The PDK used here is IHP SG13G2 with a modified .lib file: the timing, capacitance and power values were changed, while the .lef, .gds and wire RC files are unchanged. All results below are for the modified .lib, and differ from what the original PDK gives.

$ cat src/rtl/conv_pkg.sv
// Shared constants, types and the generator-polynomial helper for the
// rate-1/2 K=3 convolutional encoder (G0=111, G1=101).
package conv_pkg;

  localparam int         K        = 3;
  localparam logic [2:0] G0       = 3'b111;
  localparam logic [2:0] G1       = 3'b101;
  localparam int         TAIL_LEN = 2;

  typedef enum logic [1:0] {
    IDLE,
    DATA,
    TAIL
  } enc_state_t;

  typedef logic [1:0] sym_t;

  // Tap vector is {u, s[0], s[1]}: MSB of a generator multiplies the newest bit.
  function automatic sym_t conv_sym(input logic u, input logic [1:0] s);
    logic [K-1:0] taps;
    taps = {u, s[0], s[1]};
    return {^(taps & G0), ^(taps & G1)};
  endfunction

endpackage

$ cat src/rtl/conv_encoder_tx_if.sv
// Frame-in / symbol-out handshake bundle of conv_encoder_tx.
// master = encoder side, slave = frame producer / symbol consumer side.
interface conv_encoder_tx_if #(
  parameter int DATA_W = 8
);
  import conv_pkg::*;

  logic              frame_valid_i;
  logic              frame_ready_o;
  logic [DATA_W-1:0] frame_data_i;
  logic              sym_valid_o;
  logic              sym_ready_i;
  sym_t              sym_o;
  logic              sym_last_o;
  logic              busy_o;

  modport master (
    input  frame_valid_i,
    input  frame_data_i,
    input  sym_ready_i,
    output frame_ready_o,
    output sym_valid_o,
    output sym_o,
    output sym_last_o,
    output busy_o
  );

  modport slave (
    output frame_valid_i,
    output frame_data_i,
    output sym_ready_i,
    input  frame_ready_o,
    input  sym_valid_o,
    input  sym_o,
    input  sym_last_o,
    input  busy_o
  );

endinterface

$ cat src/rtl/conv_enc_step.sv
// One trellis step of the shift-left K=3 encoder: (u, s) -> (symbol, next state).
module conv_enc_step
  import conv_pkg::*;
(
  input  logic       u,
  input  logic [1:0] s,
  output sym_t       sym,
  output logic [1:0] s_next
);

  assign sym    = conv_sym(u, s);
  assign s_next = {s[0], u};

endmodule

$ cat src/rtl/conv_encoder_tx.sv
// Rate-1/2 K=3 convolutional encoder: accepts a frame, emits one 2-bit symbol per cycle.
// Define CONV_TAIL_EN to append two zero-tail symbols per frame and restart from S0.
module conv_encoder_tx
  import conv_pkg::*;
#(
  parameter int DATA_W = 8
) (
  input logic               clk,
  input logic               rst,
  conv_encoder_tx_if.master bus
);

  localparam int              CNT_W     = $clog2(DATA_W + TAIL_LEN);
  localparam logic [CNT_W-1:0] LAST_DATA = CNT_W'(DATA_W - 1);
`ifdef CONV_TAIL_EN
  localparam logic [CNT_W-1:0] TAIL_LAST = CNT_W'(TAIL_LEN - 1);
  localparam logic [CNT_W-1:0] TAIL_PRE  = CNT_W'(TAIL_LEN - 2);
`else
  localparam logic [CNT_W-1:0] LAST_PRE  = CNT_W'(DATA_W - 2);
`endif

  enc_state_t        state_reg;
  logic [DATA_W-2:0] rem_reg;
  logic [1:0]        s_reg;
  logic [CNT_W-1:0]  cnt_reg;
  sym_t              sym_reg;
  logic              sym_valid_reg;
  logic              sym_last_reg;
  logic              frame_ready_reg;
  logic              busy_reg;

  logic              xfer;
  logic              u_in;
  logic [1:0]        s_in;
  logic [1:0]        s_start;
  sym_t              step_sym;
  logic [1:0]        step_s_next;

  // s_reg is the state after the symbol currently held in sym_reg, so a single
  // step instance precomputes the next symbol for either acceptance or a transfer.
`ifdef CONV_TAIL_EN
  assign s_start = 2'b00;
`else
  assign s_start = s_reg;
`endif

  assign xfer = sym_valid_reg && bus.sym_ready_i;

  always_comb begin
    u_in = rem_reg[DATA_W-2];
    s_in = s_reg;
    if (state_reg == IDLE) begin
      u_in = bus.frame_data_i[DATA_W-1];
      s_in = s_start;
    end
  end

  conv_enc_step u_step (
    .u      (u_in),
    .s      (s_in),
    .sym    (step_sym),
    .s_next (step_s_next)
  );

  always_ff @(posedge clk) begin
    if (rst) begin
      state_reg       <= IDLE;
      rem_reg         <= '0;
      s_reg           <= 2'b00;
      cnt_reg         <= '0;
      sym_reg         <= 2'b00;
      sym_valid_reg   <= 1'b0;
      sym_last_reg    <= 1'b0;
      frame_ready_reg <= 1'b1;
      busy_reg        <= 1'b0;
    end else begin
      case (state_reg)
        IDLE: begin
          if (bus.frame_valid_i && frame_ready_reg) begin
            rem_reg         <= bus.frame_data_i[DATA_W-2:0];
            cnt_reg         <= '0;
            sym_reg         <= step_sym;
            s_reg           <= step_s_next;
            sym_valid_reg   <= 1'b1;
            sym_last_reg    <= 1'b0;
            frame_ready_reg <= 1'b0;
            busy_reg        <= 1'b1;
            state_reg       <= DATA;
          end
        end

        DATA: begin
          if (xfer) begin
            if (cnt_reg == LAST_DATA) begin
`ifdef CONV_TAIL_EN
              // rem_reg is all zeros by now, so the step encodes the first tail bit.
              cnt_reg      <= '0;
              sym_reg      <= step_sym;
              s_reg        <= step_s_next;
              rem_reg      <= rem_reg << 1;
              sym_last_reg <= 1'b0;
              state_reg    <= TAIL;
`else
              sym_valid_reg   <= 1'b0;
              sym_last_reg    <= 1'b0;
              frame_ready_reg <= 1'b1;
              busy_reg        <= 1'b0;
              state_reg       <= IDLE;
`endif
            end else begin
              cnt_reg <= cnt_reg + 1'b1;
              sym_reg <= step_sym;
              s_reg   <= step_s_next;
              rem_reg <= rem_reg << 1;
`ifdef CONV_TAIL_EN
              sym_last_reg <= 1'b0;
`else
              sym_last_reg <= (cnt_reg == LAST_PRE);
`endif
            end
          end
        end

`ifdef CONV_TAIL_EN
        TAIL: begin
          if (xfer) begin
            if (cnt_reg == TAIL_LAST) begin
              sym_valid_reg   <= 1'b0;
              sym_last_reg    <= 1'b0;
              frame_ready_reg <= 1'b1;
              busy_reg        <= 1'b0;
              state_reg       <= IDLE;
            end else begin
              cnt_reg      <= cnt_reg + 1'b1;
              sym_reg      <= step_sym;
              s_reg        <= step_s_next;
              rem_reg      <= rem_reg << 1;
              sym_last_reg <= (cnt_reg == TAIL_PRE);
            end
          end
        end
`endif

        default: begin
          state_reg       <= IDLE;
          sym_valid_reg   <= 1'b0;
          sym_last_reg    <= 1'b0;
          frame_ready_reg <= 1'b1;
          busy_reg        <= 1'b0;
        end
      endcase
    end
  end

  assign bus.frame_ready_o = frame_ready_reg;
  assign bus.sym_valid_o   = sym_valid_reg;
  assign bus.sym_o         = sym_reg;
  assign bus.sym_last_o    = sym_last_reg;
  assign bus.busy_o        = busy_reg;

endmodule

$ cat src/flat_wrapper.sv
// flat-port wrapper written by rule: the top's interface ports become plain ports
module conv_encoder_tx_flat import conv_pkg::*;
#(
  parameter int DATA_W = 8
)
  (clk, rst, bus_frame_valid_i, bus_frame_data_i, bus_sym_ready_i, bus_frame_ready_o, bus_sym_valid_o, bus_sym_o, bus_sym_last_o, bus_busy_o);
  conv_encoder_tx_if #(.DATA_W(DATA_W)) bus_i ();
  input logic clk;
  input logic rst;
  input wire logic [$bits(bus_i.frame_valid_i)-1:0] bus_frame_valid_i;
  input wire logic [$bits(bus_i.frame_data_i)-1:0] bus_frame_data_i;
  input wire logic [$bits(bus_i.sym_ready_i)-1:0] bus_sym_ready_i;
  output wire logic [$bits(bus_i.frame_ready_o)-1:0] bus_frame_ready_o;
  output wire logic [$bits(bus_i.sym_valid_o)-1:0] bus_sym_valid_o;
  output wire logic [$bits(bus_i.sym_o)-1:0] bus_sym_o;
  output wire logic [$bits(bus_i.sym_last_o)-1:0] bus_sym_last_o;
  output wire logic [$bits(bus_i.busy_o)-1:0] bus_busy_o;
  assign bus_i.frame_valid_i = bus_frame_valid_i;
  assign bus_i.frame_data_i = bus_frame_data_i;
  assign bus_i.sym_ready_i = bus_sym_ready_i;
  assign bus_frame_ready_o = bus_i.frame_ready_o;
  assign bus_sym_valid_o = bus_i.sym_valid_o;
  assign bus_sym_o = bus_i.sym_o;
  assign bus_sym_last_o = bus_i.sym_last_o;
  assign bus_busy_o = bus_i.busy_o;
  conv_encoder_tx #(.DATA_W(DATA_W)) u_core (.clk(clk), .rst(rst), .bus(bus_i));
endmodule
$ cat config.mk
export PLATFORM = ihp-sg13g2
export DESIGN_NAME = conv_encoder_tx_flat
export DESIGN_NICKNAME = d
export VERILOG_FILES = /design/src/rtl/conv_pkg.sv /design/src/rtl/conv_encoder_tx_if.sv /design/src/rtl/conv_enc_step.sv /design/src/rtl/conv_encoder_tx.sv /design/src/flat_wrapper.sv
export SDC_FILE = /design/constraint.sdc
export NUM_CORES = 1
export LEC_CHECK = 0
export ABC_CLOCK_PERIOD_IN_PS = 1800
export BUFFER_PORTS_ARGS = -buffer_cell sg13g2_buf_4
export CORE_AREA = 18 18 81 84
export CTS_CLUSTER_DIAMETER = 150
export CTS_CLUSTER_SIZE = 8
export DETAILED_ROUTE_END_ITERATION = 7
export DIE_AREA = 0 0 99 102
export LIB_FILES = /design/modified/sg13g2_stdcell_typ_1p20V_25C.lib
export PLACE_DENSITY_LB_ADDON = 0.08
export SYNTH_ARGS = -nofsm -noshare
export SYNTH_HDL_FRONTEND = slang
export SYNTH_SLANG_ARGS = --single-unit
$ cat constraint.sdc
create_clock -name clk -period 1.8 [get_ports clk]
set_input_delay 0.45 -clock clk [delete_from_list [all_inputs] [get_ports clk]]
set_output_delay 0.45 -clock clk [all_outputs]
set_load 0.1 [all_outputs]
$ cat ihp-sg13g2_excerpts/config.mk
# From ihp-sg13g2/config.mk (excerpt)
# The design's config.mk overrides what is set with ?=.
export DONT_USE_CELLS += \
sg13g2_lgcp_1 \
sg13g2_sighold \
sg13g2_slgcp_1 \
sg13g2_dfrbp_2
export MIN_ROUTING_LAYER    ?= Metal2
export MAX_ROUTING_LAYER    ?= Metal5
$ cat ihp-sg13g2_excerpts/tech.lef
# From ihp-sg13g2/lef/sg13g2_tech.lef (excerpt)
LAYER Metal2
  TYPE ROUTING ;
  DIRECTION VERTICAL ;
  PITCH 0.48 ;
  WIDTH 0.20 ;
END Metal2
LAYER Metal3
  TYPE ROUTING ;
  DIRECTION HORIZONTAL ;
  PITCH 0.42 ;
  WIDTH 0.20 ;
END Metal3
LAYER Metal4
  TYPE ROUTING ;
  DIRECTION VERTICAL ;
  PITCH 0.48 ;
  WIDTH 0.20 ;
END Metal4
LAYER Metal5
  TYPE ROUTING ;
  DIRECTION HORIZONTAL ;
  PITCH 0.42 ;
  WIDTH 0.20 ;
END Metal5
# From ihp-sg13g2/lef/sg13g2_stdcell.lef (excerpt)
SITE CoreSite
  CLASS CORE ;
  SIZE 0.48 BY 3.78 ;
END CoreSite
$ cat ihp-sg13g2_excerpts/setRC.tcl
# From ihp-sg13g2/setRC.tcl (excerpt)
# kohm/um and pF/um, for estimates until the routed wires are extracted.
set_layer_rc -layer Metal2 -resistance 2.53519E-03 -capacitance 1.69121E-04
set_layer_rc -layer Metal3 -resistance 1.54329E-03 -capacitance 1.82832E-04
set_layer_rc -layer Metal4 -resistance 6.31424E-04 -capacitance 1.66454E-04
set_layer_rc -layer Metal5 -resistance 6.84051E-04 -capacitance 8.57431E-05
set_wire_rc -signal -resistance 2.07259E-03 -capacitance 1.73072E-04
set_wire_rc -clock -resistance 2.48603E-03 -capacitance 1.44812E-04
$ cat ihp-sg13g2_excerpts/modified/cells.lib
/* modified .lib: these are not the original PDK's values */
/* Excerpt of the modified library that the flow read. Cells: for some kinds of gate, the type with
   the most total area after synthesis. Some cells of the worst setup path after layout are
   included. Delay tables are given for some arcs of that path, cut to the rows and columns near its
   slews and loads. Of an arc's conditions, only those that set its delay on the path are kept. The
   other tables are samples, cut to their first index points. Everything else is left out. */
/* /design/modified/sg13g2_stdcell_typ_1p20V_25C.lib (modified) */
library (sg13g2_stdcell_typ_1p20V_25C) {
  delay_model : table_lookup;
  capacitive_load_unit (1,pf);
  leakage_power_unit : "1pW";
  time_unit : "1ns";
  voltage_unit : "1V";
  input_threshold_pct_fall : 50;
  input_threshold_pct_rise : 50;
  nom_voltage : 1.2;
  output_threshold_pct_fall : 50;
  output_threshold_pct_rise : 50;
  slew_lower_threshold_pct_fall : 20;
  slew_lower_threshold_pct_rise : 20;
  slew_upper_threshold_pct_fall : 80;
  slew_upper_threshold_pct_rise : 80;
  power_lut_template (POWER_7x7ds1) {
    variable_1 : input_transition_time;
    variable_2 : total_output_net_capacitance;
  }
  lu_table_template (TIMING_DELAY_7x7ds1) {
    variable_1 : input_net_transition;
    variable_2 : total_output_net_capacitance;
  }
  power_lut_template (passive_POWER_7x1ds1) {
    variable_1 : input_transition_time;
  }
  cell (sg13g2_a21oi_1) {
    area : 9.072;
    cell_leakage_power : 98.4502;
    pin (Y) {
      direction : "output";
      function : "!((A1*A2)+B1)";
      max_capacitance : 0.3;
      timing () {
        related_pin : "B1";
        timing_sense : negative_unate;
        timing_type : combinational;
        when : "(A1 * !A2)";
        cell_rise (TIMING_DELAY_7x7ds1) {
          index_1 ("0.0966, 0.174, 0.3294");
          index_2 ("0.001, 0.0234, 0.039, 0.0648");
          values ( \
            "0.0950607, 0.283448, 0.404247, 0.603428", \
            "0.117124, 0.328142, 0.4502, 0.649323", \
            "0.146887, 0.407956, 0.541432, 0.745877" \
          );
        }
      }
      internal_power () {
        related_pin : "B1";
        rise_power (POWER_7x7ds1) {
          index_1 ("0.0186, 0.0966, 0.174");
          index_2 ("0.001, 0.0234");
          values ( \
            "0.00116853, 0.00140168", \
            "0.00113756, 0.00127201", \
            "0.0012178, 0.00123212" \
          );
        }
      }
    }
    pin (A1) {
      direction : "input";
      capacitance : 0.00406879;
      rise_capacitance : 0.00403099;
      fall_capacitance : 0.00410659;
    }
    pin (A2) {
      direction : "input";
      capacitance : 0.00411681;
      rise_capacitance : 0.00417936;
      fall_capacitance : 0.00405427;
    }
    pin (B1) {
      direction : "input";
      capacitance : 0.00388569;
      rise_capacitance : 0.00398088;
      fall_capacitance : 0.00379052;
    }
  }
  cell (sg13g2_and2_1) {
    area : 9.072;
    cell_leakage_power : 100.455;
    pin (X) {
      direction : "output";
      function : "(A*B)";
      max_capacitance : 0.3;
      timing () {
        related_pin : "A";
        timing_sense : positive_unate;
        timing_type : combinational;
        cell_rise (TIMING_DELAY_7x7ds1) {
          index_1 ("0.0186, 0.0966");
          index_2 ("0.001, 0.0234, 0.039");
          values ( \
            "0.0775681, 0.158046, 0.209178", \
            "0.11523, 0.196847, 0.24789" \
          );
        }
      }
    }
    pin (A) {
      direction : "input";
      capacitance : 0.00292394;
      rise_capacitance : 0.00292603;
      fall_capacitance : 0.00292185;
    }
    pin (B) {
      direction : "input";
      capacitance : 0.00291654;
      rise_capacitance : 0.00297792;
      fall_capacitance : 0.00285515;
    }
  }
  cell (sg13g2_buf_8) {
    area : 23.5872;
    cell_leakage_power : 581.86;
    pin (X) {
      direction : "output";
      function : "A";
      max_capacitance : 2.4;
      timing () {
        related_pin : "A";
        timing_sense : positive_unate;
        timing_type : combinational;
        cell_rise (TIMING_DELAY_7x7ds1) {
          index_1 ("0.3294, 0.6408");
          index_2 ("0.001, 0.1872, 0.312");
          values ( \
            "0.166152, 0.25303, 0.299763", \
            "0.219115, 0.316314, 0.362287" \
          );
        }
      }
    }
    pin (A) {
      direction : "input";
      capacitance : 0.00967933;
      rise_capacitance : 0.009841;
      fall_capacitance : 0.00951767;
    }
  }
  cell (sg13g2_dfrbpq_1) {
    area : 48.9888;
    cell_leakage_power : 464.57;
    pin (Q) {
      direction : "output";
      function : "IQ";
      max_capacitance : 0.3;
      timing () {
        related_pin : "CLK";
        timing_sense : non_unate;
        timing_type : rising_edge;
        cell_rise (TIMING_DELAY_7x7ds1) {
          index_1 ("0.0186, 0.0966");
          index_2 ("0.0234, 0.039, 0.0648");
          values ( \
            "0.261436, 0.312549, 0.397356", \
            "0.306448, 0.357698, 0.442082" \
          );
        }
      }
    }
    pin (CLK) {
      direction : "input";
      capacitance : 0.0034621;
      rise_capacitance : 0.00371169;
      fall_capacitance : 0.00317091;
      internal_power () {
        rise_power (passive_POWER_7x1ds1) {
          index_1 ("0.0186, 0.0966");
          values ( \
            "0.00751182, 0.00724914" \
          );
        }
      }
    }
    pin (D) {
      direction : "input";
      capacitance : 0.00177452;
      rise_capacitance : 0.00176191;
      fall_capacitance : 0.00178715;
    }
    pin (RESET_B) {
      direction : "input";
      capacitance : 0.00635832;
      rise_capacitance : 0.00637074;
      fall_capacitance : 0.00634798;
    }
    ff (IQ,IQN) {
      clear : "RESET_B'";
      clocked_on : "CLK";
      next_state : "D";
    }
  }
  cell (sg13g2_inv_1) {
    area : 5.4432;
    cell_leakage_power : 57.3329;
    pin (Y) {
      direction : "output";
      function : "!(A)";
      max_capacitance : 0.3;
      timing () {
        related_pin : "A";
        timing_sense : negative_unate;
        timing_type : combinational;
        cell_rise (TIMING_DELAY_7x7ds1) {
          index_1 ("0.0186, 0.0966");
          index_2 ("0.001, 0.0234");
          values ( \
            "0.0326979, 0.134986", \
            "0.0633351, 0.202533" \
          );
        }
      }
    }
    pin (A) {
      direction : "input";
      capacitance : 0.00344094;
      rise_capacitance : 0.00350304;
      fall_capacitance : 0.00337885;
    }
  }
  cell (sg13g2_mux2_1) {
    area : 18.144;
    cell_leakage_power : 275.9;
    pin (X) {
      direction : "output";
      function : "(!S*A0)+(S*A1)";
      max_capacitance : 0.3;
      timing () {
        related_pin : "A0";
        timing_sense : positive_unate;
        timing_type : combinational;
        cell_rise (TIMING_DELAY_7x7ds1) {
          index_1 ("0.0186, 0.0966, 0.174");
          index_2 ("0.001, 0.0234, 0.039");
          values ( \
            "0.133751, 0.25331, 0.32846", \
            "0.193875, 0.313996, 0.38931", \
            "0.234789, 0.356422, 0.431978" \
          );
        }
      }
    }
    pin (A0) {
      direction : "input";
      capacitance : 0.00358691;
      rise_capacitance : 0.00364168;
      fall_capacitance : 0.00353212;
    }
    pin (A1) {
      direction : "input";
      capacitance : 0.00372115;
      rise_capacitance : 0.0037757;
      fall_capacitance : 0.00366659;
    }
    pin (S) {
      direction : "input";
      capacitance : 0.0065149;
      rise_capacitance : 0.0065746;
      fall_capacitance : 0.0064552;
    }
  }
  cell (sg13g2_nand2_2) {
    area : 10.8864;
    pin (Y) {
      direction : "output";
      function : "!(A*B)";
      max_capacitance : 0.6;
      timing () {
        related_pin : "A";
        timing_sense : negative_unate;
        timing_type : combinational;
        cell_fall (TIMING_DELAY_7x7ds1) {
          index_1 ("0.174, 0.3294, 0.6408");
          index_2 ("0.001, 0.0468");
          values ( \
            "0.083434, 0.284063", \
            "0.105343, 0.362135", \
            "0.137091, 0.478489" \
          );
        }
      }
    }
    pin (A) {
      direction : "input";
      capacitance : 0.00743685;
      rise_capacitance : 0.00756001;
      fall_capacitance : 0.00731371;
    }
    pin (B) {
      direction : "input";
      capacitance : 0.00759846;
      rise_capacitance : 0.00791657;
      fall_capacitance : 0.00728035;
    }
  }
  cell (sg13g2_nand3_1) {
    area : 9.072;
    cell_leakage_power : 98.5188;
    pin (Y) {
      direction : "output";
      function : "!(A*B*C)";
      max_capacitance : 0.3;
    }
    pin (A) {
      direction : "input";
      capacitance : 0.00383009;
      rise_capacitance : 0.00387793;
      fall_capacitance : 0.00378225;
    }
    pin (B) {
      direction : "input";
      capacitance : 0.00400262;
      rise_capacitance : 0.00414283;
      fall_capacitance : 0.00386241;
    }
    pin (C) {
      direction : "input";
      capacitance : 0.0039623;
      rise_capacitance : 0.00412333;
      fall_capacitance : 0.00380126;
    }
  }
  cell (sg13g2_nor3_1) {
    area : 9.072;
    cell_leakage_power : 109.347;
    pin (Y) {
      direction : "output";
      function : "!(A+B+C)";
      max_capacitance : 0.3;
      timing () {
        related_pin : "C";
        timing_sense : negative_unate;
        timing_type : combinational;
        cell_fall (TIMING_DELAY_7x7ds1) {
          index_1 ("0.0186, 0.0966");
          index_2 ("0.001, 0.0234, 0.039");
          values ( \
            "0.0329325, 0.101164, 0.146987", \
            "0.0654443, 0.164831, 0.214834" \
          );
        }
      }
      internal_power () {
        related_pin : "C";
        rise_power (POWER_7x7ds1) {
          index_1 ("0.0186, 0.0966");
          index_2 ("0.001, 0.0234, 0.039");
          values ( \
            "0.00210317, 0.00233452, 0.00232997", \
            "0.0020076, 0.00218263, 0.00219331" \
          );
        }
      }
    }
    pin (A) {
      direction : "input";
      capacitance : 0.00286043;
      rise_capacitance : 0.00282162;
      fall_capacitance : 0.00289923;
    }
    pin (B) {
      direction : "input";
      capacitance : 0.00287115;
      rise_capacitance : 0.00286202;
      fall_capacitance : 0.00288029;
    }
    pin (C) {
      direction : "input";
      capacitance : 0.00275382;
      rise_capacitance : 0.00282737;
      fall_capacitance : 0.00268027;
    }
  }
  cell (sg13g2_o21ai_1) {
    area : 9.072;
    cell_leakage_power : 179.829;
    pin (Y) {
      direction : "output";
      function : "!((A1+A2)*B1)";
      max_capacitance : 0.3;
      timing () {
        related_pin : "A1";
        timing_sense : negative_unate;
        timing_type : combinational;
        cell_rise (TIMING_DELAY_7x7ds1) {
          index_1 ("0.0186, 0.0966");
          index_2 ("0.001, 0.0234");
          values ( \
            "0.0748625, 0.250462", \
            "0.10679, 0.286756" \
          );
        }
      }
    }
    pin (A1) {
      direction : "input";
      capacitance : 0.00451788;
      rise_capacitance : 0.004642;
      fall_capacitance : 0.00439375;
    }
    pin (A2) {
      direction : "input";
      capacitance : 0.0044764;
      rise_capacitance : 0.0047269;
      fall_capacitance : 0.0042259;
    }
    pin (B1) {
      direction : "input";
      capacitance : 0.0043009;
      rise_capacitance : 0.00442149;
      fall_capacitance : 0.00418032;
    }
  }
  cell (sg13g2_or2_1) {
    area : 9.072;
    cell_leakage_power : 167.747;
    pin (X) {
      direction : "output";
      function : "(A+B)";
      max_capacitance : 0.3;
      timing () {
        related_pin : "A";
        timing_sense : positive_unate;
        timing_type : combinational;
        cell_rise (TIMING_DELAY_7x7ds1) {
          index_1 ("0.0186, 0.0966");
          index_2 ("0.001, 0.0234, 0.039");
          values ( \
            "0.0879321, 0.190852, 0.258607", \
            "0.145907, 0.249644, 0.317482" \
          );
        }
      }
    }
    pin (A) {
      direction : "input";
      capacitance : 0.00320937;
      rise_capacitance : 0.00319709;
      fall_capacitance : 0.00322165;
    }
    pin (B) {
      direction : "input";
      capacitance : 0.00298626;
      rise_capacitance : 0.00305365;
      fall_capacitance : 0.00291885;
    }
  }
  cell (sg13g2_tiehi) {
    area : 7.2576;
    cell_leakage_power : 56.9048;
    pin (L_HI) {
      direction : "output";
      function : "1";
    }
  }
  cell (sg13g2_xor2_1) {
    area : 14.5152;
    cell_leakage_power : 260.592;
    pin (X) {
      direction : "output";
      function : "(A^B)";
      max_capacitance : 0.3;
      timing () {
        related_pin : "A";
        timing_sense : non_unate;
        timing_type : combinational;
        cell_rise (TIMING_DELAY_7x7ds1) {
          index_1 ("0.0186, 0.0966");
          index_2 ("0.001, 0.0234");
          values ( \
            "0.0828039, 0.26884", \
            "0.123149, 0.315511" \
          );
        }
      }
    }
    pin (A) {
      direction : "input";
      capacitance : 0.00718159;
      rise_capacitance : 0.00726706;
      fall_capacitance : 0.0070961;
    }
    pin (B) {
      direction : "input";
      capacitance : 0.00641951;
      rise_capacitance : 0.00652096;
      fall_capacitance : 0.00631806;
    }
  }
}
Results with the modified .lib:
# == Word level (Yosys, flattened, before mapping) ==
# Index checks and enable logic that the tools add are counted.
# word_totals
regBits,20
inputBits,12
output_inout_bits,6
word_cells,57
# classes
add_sub_neg,1
n_eq_ne,7
n_mux,32
n_reduce_logical,9
# ops
operator,count
7-bit 2-to-1 mux,3
2-bit 2-to-1 mux,9
7-bit case mux with 2 select lines,1
4-bit 2-to-1 mux,3
2-bit case mux with 2 select lines,3
1-bit 2-to-1 mux,9
4-bit by 3-bit equality test with 1-bit output (second input constant),2
4-bit case mux with 2 select lines,1
1-bit case mux with 2 select lines,3
3-bit parity,2
4-bit by 1-bit adder with 4-bit output (second input constant),1
2-bit by 1-bit != test with 1-bit output (second input constant),2
2-bit != test (second input constant),2
4-bit AND reduction,1
3-bit AND reduction,1
2-bit by 1-bit equality test with 1-bit output (second input constant),1
1-bit logical AND,2
2-bit zero test,1
2-bit AND reduction,1
2-bit nonzero test,1

# == Logic depth before layout (Yosys ltp) ==
# logic_depth
depth_word,6
ltp_mapped,6

# == Modules after synthesis ==
# A second synthesis with hierarchy kept.
# unflattened
cells_unflattened,108
hier_area_um2,1805.3
# modules_own_cells
mod,instances,cells_per_inst,area_each_um2,seq_area_each_um2
conv_encoder_tx,1,104,1761.7,881.8
conv_enc_step,1,4,43.5,0.0

# == Worst setup path before layout ==
# Ideal clock, no wire load.
# synth_path
path_kind,reg2reg
startpoint,register u_core.state_reg[0]
endpoint,register u_core.rem_reg[5]
setup_time_ns,0.160
t_arrival_ns,1.525
setup_slack_ns,0.115
stages_incl_launch_ff,7
n_path_buf,2
cell_sequence,dfrbpq_1 nand2_2 a21o_2 buf_8 buf_16 a221oi_1 nor3_1
# synth_between
elab_chain_cells,3
# synth_rtl
item,line_no,source
"start, declared",conv_encoder_tx.sv:22,enc_state_t state_reg;
"start signal, assigned",conv_encoder_tx.sv:67,state_reg <= IDLE;
"start signal, assigned",conv_encoder_tx.sv:88,state_reg <= DATA;
"start signal, assigned",conv_encoder_tx.sv:108,state_reg <= IDLE;
2-bit by 1-bit equality test with 1-bit output or 2-bit zero test (tied branches),conv_encoder_tx.sv:77,case (state_reg)
2-bit by 1-bit != test with 1-bit output (no line) (tied with other cells),--,
4-bit AND reduction (no line),--,
"end signal, assigned",conv_encoder_tx.sv:80,rem_reg <= bus.frame_data_i[DATA_W-2:0];
"end signal, assigned",conv_encoder_tx.sv:114,rem_reg <= rem_reg << 1;
"end, declared",conv_encoder_tx.sv:23,logic [DATA_W-2:0] rem_reg;
# Several ways; a longest one is shown, not always the timed one.
# A chain may end at the register's enable or synchronous reset.

# == Worst setup path in the final report ==
# Same ends and word-level chain as after synthesis.

# == Cells and area after synthesis, for the excerpt's cell types ==
# synth_cells_by_type
cell,count,area_um2
dfrbpq_1,18,881.8
nor3_1,19,172.4
a21oi_1,10,90.7
nand3_1,8,72.6
o21ai_1,6,54.4
buf_8,2,47.2
and2_1,3,27.2
inv_1,4,21.8
mux2_1,1,18.1
xor2_1,1,14.5
nand2_2,1,10.9
or2_1,1,9.1
tiehi,1,7.3
types not in the excerpt (16),41,468.0
all cells,116,1896.0

# == Slew, load and delay along the final worst setup path ==
# Extracted parasitics: loads include the wires, and delays are computed at the effective capacitance, not at the whole load.
# layout_path_start
path_kind,reg2reg
launch_clock_arrival_ns,0.2230
# layout_arcs
cell,pins,edge_in_out,input_wire_delay_ns,input_transition_ns,fanout,load_pF,arc_delay_ns,t_out_ns
dfrbpq_1,CLK to Q,rise to rise,0.0000,0.0726,6,0.0386,0.3422,0.5652
nand2_2,A to Y,rise to fall,0.0005,0.1906,4,0.0185,0.1646,0.7303
a21oi_1,B1 to Y,fall to rise,0.0001,0.1263,5,0.0321,0.3681,1.0984
buf_8,A to X,rise to rise,0.0008,0.3812,7,0.0327,0.1900,1.2892
nor3_1,C to Y,rise to fall,0.0002,0.0482,1,0.0037,0.0550,1.3443
nor3_1,B to Y,fall to rise,0.0000,0.0741,1,0.0056,0.1805,1.5248
# layout_capture
t_arrival_ns,1.5249
t_required_ns,1.8393
setup_slack_ns,0.3144

Results with the modified .lib:
==> results.md <==
- The Metal4 wire length is approximately 86 um.
- The mapped netlist covers 0.00190 mm2.
- Once the clock tree was built, the resizer swapped 0 gates to a different size.
- The setup total negative slack is 0 ps.
- The flow ran to the end, and the final reports show no timing, DRC or antenna violations.
- The multiplexer share of the synthesized area is less than 1%.
- The worst path uses between 80% and 90% of the clock period.
- The die outline width is 99 um.
- The area share of the largest cell type after synthesis is 46.5%.
- The kind of critical path is flip-flop to flip-flop.
- The wire length of the first global-routing pass is 5.54 mm.
- The worst clock skew is ~9.7 ps.
- The source-to-sink clock delay at the later pin of the worst-skew pair is 220 ps.
- The count of final hold-check violations is 0.
- The core region is between 0.004 and 0.005 mm2.
- The initial antenna violation count was 0.
- The number of diodes added for antenna fixing is 0.
- For the pin with the worst max-slew slack, the measured transition is ~380 ps.
- Among all cell types in the netlist, the one instantiated most often is sg13g2_nor3_1.
- The floorplan die area is around 0.01 mm2.
- Total power for the finished layout comes to about 0.67 mW.
- By count the netlist is led by 19 x sg13g2_nor3_1, 18 x sg13g2_dfrbpq_1, 11 x sg13g2_nor2b_1, 10 x sg13g2_a21oi_1, 8 x sg13g2_nand3_1.
- The max-fanout violation count is 0.
- Once detailed placement completed, the half-perimeter wirelength came to 2.59 mm.
- The maximum single-stage delay on the critical path is 370 ps.
- The total wire length after detailed routing is between 3 and 4 mm.
- The maximum clock insertion buffer count is 2.
- The worst max-slew margin expressed relative to the limit is 84.8%.
- The number of tapcells is 0.
- The largest total area in the synthesized netlist belongs to sg13g2_dfrbpq_1.
- Of all nets on the critical path, the largest fanout is 7.
- Using the TritonRoute via totals, the vias-per-cell ratio works out to around 5.9.
- For the worst setup path, the data arrival time is 1520 ps.
- The number of slew-limit violations in the final report was 0.
- The initial cell density of the core is about 47%.
- STA classifies the critical path startpoint as a flip-flop.
- The clock tree synthesis step divided the H-tree into 2 levels.
- The die height is 102 um.
- The number of detailed-routing iterations run before antenna repair is 4.
- A synthesized cell averages roughly 16 um2.
- The synthesized-area fraction occupied by and/or/nand/nor cells is roughly 27%.
- The setup check on the worst reg-to-reg path leaves a slack of 310 ps.
- The routed design uses around 1.4 mm of Metal3 wire.
- The slowest cell on the critical path is sg13g2_a21oi_1.
- The layout has 241 filler cells.
- For this run the aggregate overflow at the end of global routing stands at 0.
- Synthesis instantiated 29 different standard cells from the library.
- The total of hold buffers inserted after clock tree synthesis is 0.
- The post-layout net count is approximately 170.
- The standard-cell row count is 17.
- The cell family with the largest share of critical-path delay is simple AND/OR/NAND/NOR gates.
- Setup repair after global routing left no endpoint under its margin.
- The DRC violation count after routing is 0.
- The clock input transition at the sequential cells of the worst setup and hold paths is 70 ps.
- Summing the areas of all xor and xnor instances in the mapped netlist gives 0.766% of the synthesized area.
- The main combinational cell family by area after synthesis is simple AND/OR/NAND/NOR gates.
- The critical path crosses 5 cells after its start point.
- In this run the remaining antenna-violating nets after routing total 0.
- The routed layout has 922 vias.
- Traced cell by cell, the critical path runs through nand2_2, a21oi_1, buf_8, nor3_1, nor3_1.
- Static timing analysis puts the maximum clock frequency at just under 0.7 GHz.
- After synthesis the netlist holds a flip-flop and latch count of 18.
- The worst voltage drop across the vdd grid is ~2.4 mV.
- The number of port buffers is 17.
- The proportion of synthesized chip area in sequential cells is roughly 47%.
- Summed over all cells, the static leakage comes to between 100 and 150 nW.
- The synthesized instance count is between 100 and 150.
- Entering global routing, the biggest net connects 9 pins.
- The post-layout minimum cycle time is between 1000 and 1500 ps.
- The via count of the first global-routing pass was 935.
- The prevailing post-synth register cell is sg13g2_dfrbpq_1.
- The post-route netlist has a little under a fifth of its cells at a drive strength greater than 1.
- TritonCTS built the clock tree.
- The DRC marker count from the first detailed-route iteration is 55.
- Clock tree synthesis inserted a total of 5 buffers.
- For this run, the number of Yosys warnings is 1.
- The data required time of the critical path is roughly 1800 ps.
- The detailed-route wire length per cell is 21.3 um.
- In the global route stage, overall resource usage came out at approximately 5.1%.
- The areal power density over the cells is 295 mW/mm2.
- Ranked by total cell area, the synthesized netlist is headed by sg13g2_dfrbpq_1 47%, sg13g2_nor3_1 9.1%, sg13g2_nor2b_1 5.3%.
- The number of flip-flops in the largest register is 7.
- Counting cells, the worst reg-to-reg path comes to 5.
- The worst setup path is captured at a flip-flop.
- Setup violations remaining at the end of the flow were counted as 0.
- For this design the top-level I/O count stands at 18.
- Summing the areas of all compound-gate instances in the mapped netlist gives 14.8% of the synthesized area.
- The clock sink count is 18.
- The cell repeated most along the worst path is sg13g2_nor3_1.
- The tightest min-delay check is of the flip-flop to flip-flop type.
- In the final routing, the length of wire on Metal2 measures ~1.9 mm.
- The clock root buffer master is sg13g2_buf_2.
- From synthesis to final layout, the design area changed by 19.1%.
- The number of setup buffers added after CTS is 0.
- The count of buffer and inverter cells on the critical path is 1.
- The tool flagged a number of max-cap violations equal to 0.
- The hold-critical path depth is 2.
- At the end of routability-driven placement, the weighted congestion stood at ~0.47.
-- area by class of cell --
cell class	count	area (um2)	share of cell area [%]
tie	18	131	5.78
clock inverter	2	10.9	0.482
multi-input combinational	82	822	36.4
inverter	4	21.8	0.964
sequential	18	882	39.0
clock buffer	5	45.4	2.01
timing repair buffer	28	347	15.3
-- placed cells by master, fill, tap and decap left out, drive strengths merged, types with 2 or more instances in the layout --
| master | Yosys | routed |
|---|---|---|
| buf | 11 | 33 |
| nor3 | 20 | 20 |
| dfrbpq | 18 | 18 |
| tiehi | 1 | 18 |
| nor2b | 12 | 12 |
| a21oi | 10 | 10 |
| nand3 | 8 | 8 |
| inv | 4 | 6 |
| o21ai | 6 | 6 |
| a221oi | 6 | 6 |
| nand2 | 5 | 5 |
| and2 | 3 | 3 |
| nand3b | 2 | 2 |
| a22oi | 2 | 2 |
| a21o | 2 | 2 |
-- worst paths after layout --
kind | from | to
setup / recovery | u_core.state_reg[0] | u_core.rem_reg[5]
hold / removal | u_core.cnt_reg[3] | u_core.cnt_reg[3]
setup reg to reg | u_core.state_reg[0] | u_core.rem_reg[5]
hold reg to reg | u_core.cnt_reg[3] | u_core.cnt_reg[3]
-- per-stage QoR --
step / setup WS (ps) / std cells / hold slack [ps] / area, um2 / utilization, %
3_3_place_gp: 241 / 150 / 372 / 2200 / 54.9
3_5_place_dp: 165 / 150 / 370 / 2200 / 54.9
4_1_cts: 303 / 157 / 391 / 2260 / 56.3
2_1_floorplan: 115 / 133 / 348 / 2020 / -
5_1_grt: 146 / 157 / 379 / 2260 / 56.3
6_report: 314 / 157 / 385 / 2260 / 56.3
-- worst reg2reg max path, delay by kind of cell, from the launching register on --
family | cells | stage delay (ps)
simple gates | 3 | 410
compound gates | 1 | 370
flops | 1 | 340
buf+inv | 1 | 190
-- metal layers --
metal   share of wire [%]  up-vias  GRT usage, %
Metal3                 42       29          8.18
Metal5                  0        -             0
Metal4                2.6        0             0
Metal2                 55      406          12.7
Metal1                  -      487             -
-- cells by family (layout without fill, tap and decap cells) --
| family | Yosys count | in the layout |
|---|---|---|
| buffers and inverters | 15 | 39 |
| xor gates and xnor gates | 1 | 1 |
| and+or+nand+nor | 54 | 54 |
| AOI/OAI and AO/OA | 26 | 26 |
| muxes | 1 | 1 |
| DFF | 18 | 18 |
| other | 1 | 18 |
-- power breakdown --
group	switching, mW	internal, mW
sequential	0.0153	0.387
clock	0.103	0.0300
combinational	0.0976	0.0348
total	0.216	0.452
No activity file was read; power rests on OpenSTA's default activity.
